===== src/rtl/keypad_entry_scanner.sv =====
// rtl/keypad_entry_scanner.sv - 4x4 matrix keypad scanner with debounce and 4-digit BCD entry buffer
module keypad_entry_scanner #(
    parameter int DEBOUNCE_CNT = 20
) (
    input  logic        clk,
    input  logic        rst,
    input  logic        scan_tick,
    input  logic [3:0]  keypad_col,
    output logic [3:0]  keypad_row,
    input  logic        entry_en,
    input  logic        clear_req,
    output logic        key_valid,
    output logic [3:0]  key_code,
    output logic [15:0] input_data,
    output logic [2:0]  digit_count,
    output logic        enter_pulse,
    output logic [15:0] code_out,
    output logic        func_pulse
);

    localparam int CW = (DEBOUNCE_CNT < 2) ? 1 : $clog2(DEBOUNCE_CNT + 1);
    localparam logic [CW-1:0] CNT_MAX = CW'(DEBOUNCE_CNT);

    typedef enum logic [1:0] {
        S_SCAN     = 2'd0,
        S_DEBOUNCE = 2'd1,
        S_HOLD     = 2'd2
    } state_t;

    state_t        r_state, w_state_nxt;
    logic [1:0]    r_row_idx, w_row_idx_nxt;
    logic [1:0]    r_key_col, w_key_col_nxt;
    logic [CW-1:0] r_count, w_count_nxt, w_count_inc;
    logic [3:0]    r_col_meta, r_col_sync;
    logic [3:0]    w_col_low;
    logic          w_one_low;
    logic [1:0]    w_col_idx;
    logic          w_accept;
    logic [3:0]    w_code;
    logic          w_is_digit, w_is_func, w_is_star, w_is_hash;

    // Two-flop synchronizer for the asynchronous, pulled-up column lines
    always_ff @(posedge clk or posedge rst) begin
        if (rst) begin
            r_col_meta <= 4'b1111;
            r_col_sync <= 4'b1111;
        end else begin
            r_col_meta <= keypad_col;
            r_col_sync <= r_col_meta;
        end
    end

    // Active-low one-hot row drive derived from the row index
    always_comb begin
        keypad_row = ~(4'b0001 << r_row_idx);
    end

    // Column decode: a press is only a single low column; two or more low is ignored
    always_comb begin
        w_col_low   = ~r_col_sync;
        w_count_inc = r_count + 1'b1;
        w_one_low   = 1'b0;
        w_col_idx   = 2'd0;
        case (w_col_low)
            4'b0001: begin w_one_low = 1'b1; w_col_idx = 2'd0; end
            4'b0010: begin w_one_low = 1'b1; w_col_idx = 2'd1; end
            4'b0100: begin w_one_low = 1'b1; w_col_idx = 2'd2; end
            4'b1000: begin w_one_low = 1'b1; w_col_idx = 2'd3; end
            default: begin w_one_low = 1'b0; w_col_idx = 2'd0; end
        endcase
    end

    // Scanner state register
    always_ff @(posedge clk or posedge rst) begin
        if (rst) begin
            r_state   <= S_SCAN;
            r_row_idx <= 2'd0;
            r_key_col <= 2'd0;
            r_count   <= '0;
        end else begin
            r_state   <= w_state_nxt;
            r_row_idx <= w_row_idx_nxt;
            r_key_col <= w_key_col_nxt;
            r_count   <= w_count_nxt;
        end
    end

    // Scanner next-state: scan rows, debounce a single press, wait for a debounced release
    always_comb begin
        w_state_nxt   = r_state;
        w_row_idx_nxt = r_row_idx;
        w_key_col_nxt = r_key_col;
        w_count_nxt   = r_count;
        w_accept      = 1'b0;
        case (r_state)
            S_SCAN: begin
                if (scan_tick) begin
                    if (w_one_low) begin
                        w_key_col_nxt  = w_col_idx;
                        w_count_nxt    = '0;
                        w_count_nxt[0] = 1'b1;
                        if (DEBOUNCE_CNT <= 1) begin
                            w_accept    = 1'b1;
                            w_count_nxt = '0;
                            w_state_nxt = S_HOLD;
                        end else begin
                            w_state_nxt = S_DEBOUNCE;
                        end
                    end else begin
                        w_row_idx_nxt = r_row_idx + 2'd1;
                    end
                end
            end
            S_DEBOUNCE: begin
                if (scan_tick) begin
                    if (w_one_low && (w_col_idx == r_key_col)) begin
                        if (w_count_inc >= CNT_MAX) begin
                            w_accept    = 1'b1;
                            w_count_nxt = '0;
                            w_state_nxt = S_HOLD;
                        end else begin
                            w_count_nxt = w_count_inc;
                        end
                    end else begin
                        // Bounce: abandon the press and resume scanning at the next row
                        w_count_nxt   = '0;
                        w_row_idx_nxt = r_row_idx + 2'd1;
                        w_state_nxt   = S_SCAN;
                    end
                end
            end
            S_HOLD: begin
                if (scan_tick) begin
                    if (w_col_low == 4'b0000) begin
                        if (w_count_inc >= CNT_MAX) begin
                            w_count_nxt   = '0;
                            w_row_idx_nxt = 2'd0;
                            w_state_nxt   = S_SCAN;
                        end else begin
                            w_count_nxt = w_count_inc;
                        end
                    end else begin
                        w_count_nxt = '0;
                    end
                end
            end
            default: begin
                w_state_nxt   = S_SCAN;
                w_row_idx_nxt = 2'd0;
                w_count_nxt   = '0;
            end
        endcase
    end

    // Key map lookup from the fixed row and the captured column
    always_comb begin
        w_code = 4'h0;
        case ({r_row_idx, w_key_col_nxt})
            4'b00_00: w_code = 4'h1;
            4'b00_01: w_code = 4'h2;
            4'b00_10: w_code = 4'h3;
            4'b00_11: w_code = 4'hA;
            4'b01_00: w_code = 4'h4;
            4'b01_01: w_code = 4'h5;
            4'b01_10: w_code = 4'h6;
            4'b01_11: w_code = 4'hB;
            4'b10_00: w_code = 4'h7;
            4'b10_01: w_code = 4'h8;
            4'b10_10: w_code = 4'h9;
            4'b10_11: w_code = 4'hC;
            4'b11_00: w_code = 4'hE;
            4'b11_01: w_code = 4'h0;
            4'b11_10: w_code = 4'hF;
            default:  w_code = 4'hD;
        endcase
        w_is_digit = (w_code <= 4'h9);
        w_is_func  = (w_code >= 4'hA) && (w_code <= 4'hD);
        w_is_star  = (w_code == 4'hE);
        w_is_hash  = (w_code == 4'hF);
    end

    // Key event outputs and entry buffer; a clear request beats any buffer update
    always_ff @(posedge clk or posedge rst) begin
        if (rst) begin
            key_valid   <= 1'b0;
            key_code    <= 4'h0;
            enter_pulse <= 1'b0;
            func_pulse  <= 1'b0;
            code_out    <= 16'h0000;
            input_data  <= 16'h0000;
            digit_count <= 3'd0;
        end else begin
            key_valid   <= w_accept;
            enter_pulse <= w_accept && w_is_hash;
            func_pulse  <= w_accept && w_is_func;
            if (w_accept) begin
                key_code <= w_code;
            end
            if (w_accept && w_is_hash) begin
                code_out <= input_data;
            end
            if (clear_req || (w_accept && (w_is_star || w_is_hash))) begin
                input_data  <= 16'h0000;
                digit_count <= 3'd0;
            end else if (w_accept && w_is_digit && entry_en && (digit_count < 3'd4)) begin
                input_data  <= {input_data[11:0], w_code};
                digit_count <= digit_count + 3'd1;
            end
        end
    end

endmodule


===== config.mk =====
export PLATFORM = asap7
export DESIGN_NAME = keypad_entry_scanner
export DESIGN_NICKNAME = d
export VERILOG_FILES = /design/src/rtl/keypad_entry_scanner.sv
export SDC_FILE = /design/constraint.sdc
export NUM_CORES = 1
export LEC_CHECK = 0
export BUFFER_PORTS_ARGS = -buffer_cell BUFx3_ASAP7_75t_R
export CELL_PAD_IN_SITES_DETAIL_PLACEMENT = 0
export CELL_PAD_IN_SITES_GLOBAL_PLACEMENT = 1
export CORE_ASPECT_RATIO = 0.7
export CORE_UTILIZATION = 35
export CORNER = TC
export CTS_CLUSTER_DIAMETER = 30
export CTS_CLUSTER_SIZE = 40
export DETAILED_ROUTE_END_ITERATION = 7
export GPL_TIMING_DRIVEN = 0
export PLACE_DENSITY = 0.72
export SLEW_MARGIN = 20
export SYNTH_ARGS = -nofsm -noshare
export SYNTH_HDL_FRONTEND = slang
export SYNTH_SLANG_ARGS = --single-unit
export TNS_END_PERCENT = 100

===== constraint.sdc =====
# times in ps, capacitances in fF
create_clock -name clk -period 867 [get_ports clk]
set_input_delay 86.7 -clock clk [delete_from_list [all_inputs] [get_ports clk]]
set_output_delay 86.7 -clock clk [all_outputs]
set_load 5 [all_outputs]

==> metrics.txt <==
RSZ-0062 raised after global routing=false; initial detailed-routing violation count=80; post-layout worst setup margin=459.3 ps; clock slew at reported path FFs=23 ps; Adder-Cell Fraction of Synth Area=less than 1%; Synth warnings=1; GRT Residual Overflow=0; CP dominant cell by count=BUFx3; Die Y-Extent=11.95 um; Layout area overhead=23.11%; synthesized area per cell=around 0.15 um2; CTS tree=done; commonest non-fill, non-tap cells in the layout=63 x INVx1, 61 x BUFx3, 61 x DFFASRHQNx1, 61 x TIEHIx1, 24 x AOI21x1; pre-CTS setup slack=443.5 ps; final hold slack=20.55 ps; asr flop ratio synth=100.0%; Final ANT Viol Nets=0; IO buf count=53; Finished Cell Area=60.97 um2; relative slew slack=55.20%; Seq/Total Area, Yosys=around 47%; R2R depth=9; Worst-Margin Slew=143.4 ps; post-synthesis cell type count=41; num ports=55; first-pass GRT wire length=~1600 um; Max stage delay on crit path=71 ps; Critical Path Fanout Max=10; Leak=52.47 nW; grt M2 use=16.87%; vias in the first global route=3,229; # fillers=approximately 720; clk buf depth=2; DRC errors left=0; CORE AREA=137.5 um2; WP data required=909 ps; CTS resizes=0; largest family of logic cells by synthesized area=compound AO/OA/AOI/OAI gates; gpl congestion=roughly 0.54; MaxCap Viol Count=0; later-pin clock latency in the skew report=around 63 ps; multi-input logic area=20.86 um2; CP startpoint kind=flop; crit path capture type=flop; Pre-antenna DRT Iters=5; Buffers & Inverters on Critical Path=3; Slowest-stage cell, CP=AO33x2; flip-flop and latch area=23.12 um2; DR WL/cell=1.884 um; post-synthesis compound-gate area fraction=25.61%; initial core utilization=between 30% and 40%; final worst-path cycle share=47.03%; Worst Path Arrival=approximately 450 ps; row count=36; post-DR vias/cell=6.516; Synth Flop Type=DFFASRHQNx1; hold_buf cts=0; pin count of the biggest net entering global routing=33; fin nets=465; layer with the highest usage=M2; DP Area=59.24 um2; Final Skew=4.081 ps; M3 usage=11.44%; grt M4 use=2.327%; status=completed; synthesized instance count=331; Synth Register Bits=a little over 60; synthesized area=49.53 um2; GRT Total Usage=6.582%; Layout Utilization=44.34%; cell family with most CP delay=compound AO/OA/AOI/OAI gates; number of buffers created by CTS=9; WL final=roughly 1000 um; Critical Path Stages=9; Min-Delay Path Class=primary input to flop; xor/xnor share of the synthesized area=1.943%; minimum clock period=407.7 ps; Max IR drop VDD=roughly 1200 uV; dpl hpwl=758.6 um; P per Cell Area=2634 mW/mm2; most common cell after layout, fill and taps aside=INVx1; area of the die=193.9 um2; Final Slew Violations=0; clk root buf=BUFx4; worst setup path class=flop to flop; chip width=16.22 um; Max Freq=about 2500 MHz; Fin Setup TNS=0 ps; routed vias=about 3,500; final setup vio count=0; Simple-Gate Fraction of Synth Area=14.31%; n_diodes=0; share of layout cells above drive strength 1=a little under a third; Hold Path Stages=1; Final Hold Vio Count=0; CTS sink count=61; Post-CTS Setup Bufs=0; worst path cell trace=BUFx3, OR3x1, OAI21x1, AOI221x1, AO33x2, AO21x1, BUFx3, BUFx6f, OAI22x1; H-tree lvl count=3
[power breakdown]
group | switching, W | internal, W | total (W)
sequential | 0.00000141 | 0.0000590 | 0.0000605
clock | 0.0000330 | 0.0000307 | 0.0000637
combinational | 0.0000226 | 0.0000138 | 0.0000365
[path summary, 6_finish.rpt]
kind / end / startpoint / slack, ps
max in group asynchronous: digit_count[2] / rst / 746
hold / removal: r_col_meta[1] / keypad_col[1] / 21
setup reg to reg: input_data[7] / r_col_sync[2] / 459
hold reg to reg: r_col_sync[2] / r_col_meta[2] / 42
min in group asynchronous: code_out[7] / rst / 38
setup / recovery: input_data[7] / r_col_sync[2] / 459
[kinds of logic after synthesis]
kind of cell,after synthesis
AOI/OAI and AO/OA,98
xor gates and xnor gates,6
adders and majority gates,1
buffers and inverters,91
DFF,61
other,1
and+or+nand+nor,73
[per-stage QoR]
stage          cells   power (W)
2_1_floorplan    391  0.00009346
3_3_place_gp     516  0.00009784
3_5_place_dp     517  0.00009860
4_1_cts          533   0.0001618
5_1_grt          533   0.0001661
6_report         533   0.0001606
[area by class of cell]
type                            count  share of cell area, %
Sequential cell                    61                  37.92
Multi-Input combinational cell    178                  34.22
Timing Repair Buffer               54                  8.130
Inverter                           67                  4.974
Tie cell                           61                  4.376
Buffer                             24                  4.089
Tap cell                           72                  3.443
Clock buffer                       12                  2.248
Clock inverter                      4                 0.5978
[registers in the layout (all words and copies together), names as in the netlist]
signal       count
r_state          2
r_key_col        2
input_data      16
r_col_sync       4
r_count          5
key_valid        1
digit_count      3
func_pulse       1
enter_pulse      1
r_row_idx        2
r_col_meta       4
key_code         4
code_out        16
[Yosys cell counts, drive strengths merged (3+ instances only)]
| cell type | instances | area share (%) |
|---|---|---|
| AND2 | 8 | 1.4 |
| AND3 | 6 | 1.3 |
| AND4 | 17 | 3.5 |
| AO21 | 14 | 2.5 |
| AO22 | 4 | 1.1 |
| AO31 | 4 | 1.9 |
| AOI21 | 24 | 5.7 |
| AOI22 | 4 | 1.2 |
| BUF | 24 | 5.0 |
| DFFASRHQN | 61 | 47 |
| INV | 67 | 6.1 |
| NAND2 | 10 | 1.8 |
| NOR2 | 6 | 1.2 |
| OA21 | 10 | 2.1 |
| OA211 | 3 | 0.71 |
| OAI21 | 8 | 1.9 |
| OAI22 | 17 | 5.0 |
| OR2 | 6 | 1.1 |
| OR3 | 9 | 1.6 |
| OR4 | 6 | 1.2 |
| XNOR2 | 4 | 1.3 |
[per-layer routing]
metal	vias to the layer above	routed length, um	share of wire [%]
M6	0	0	0
M3	184	425	42
M4	47	81	8.1
M5	0	37	3.7
M7	-	0	0
M2	1928	459	46
M1	1314	-	-
No activity file was read; power rests on OpenSTA's default activity.
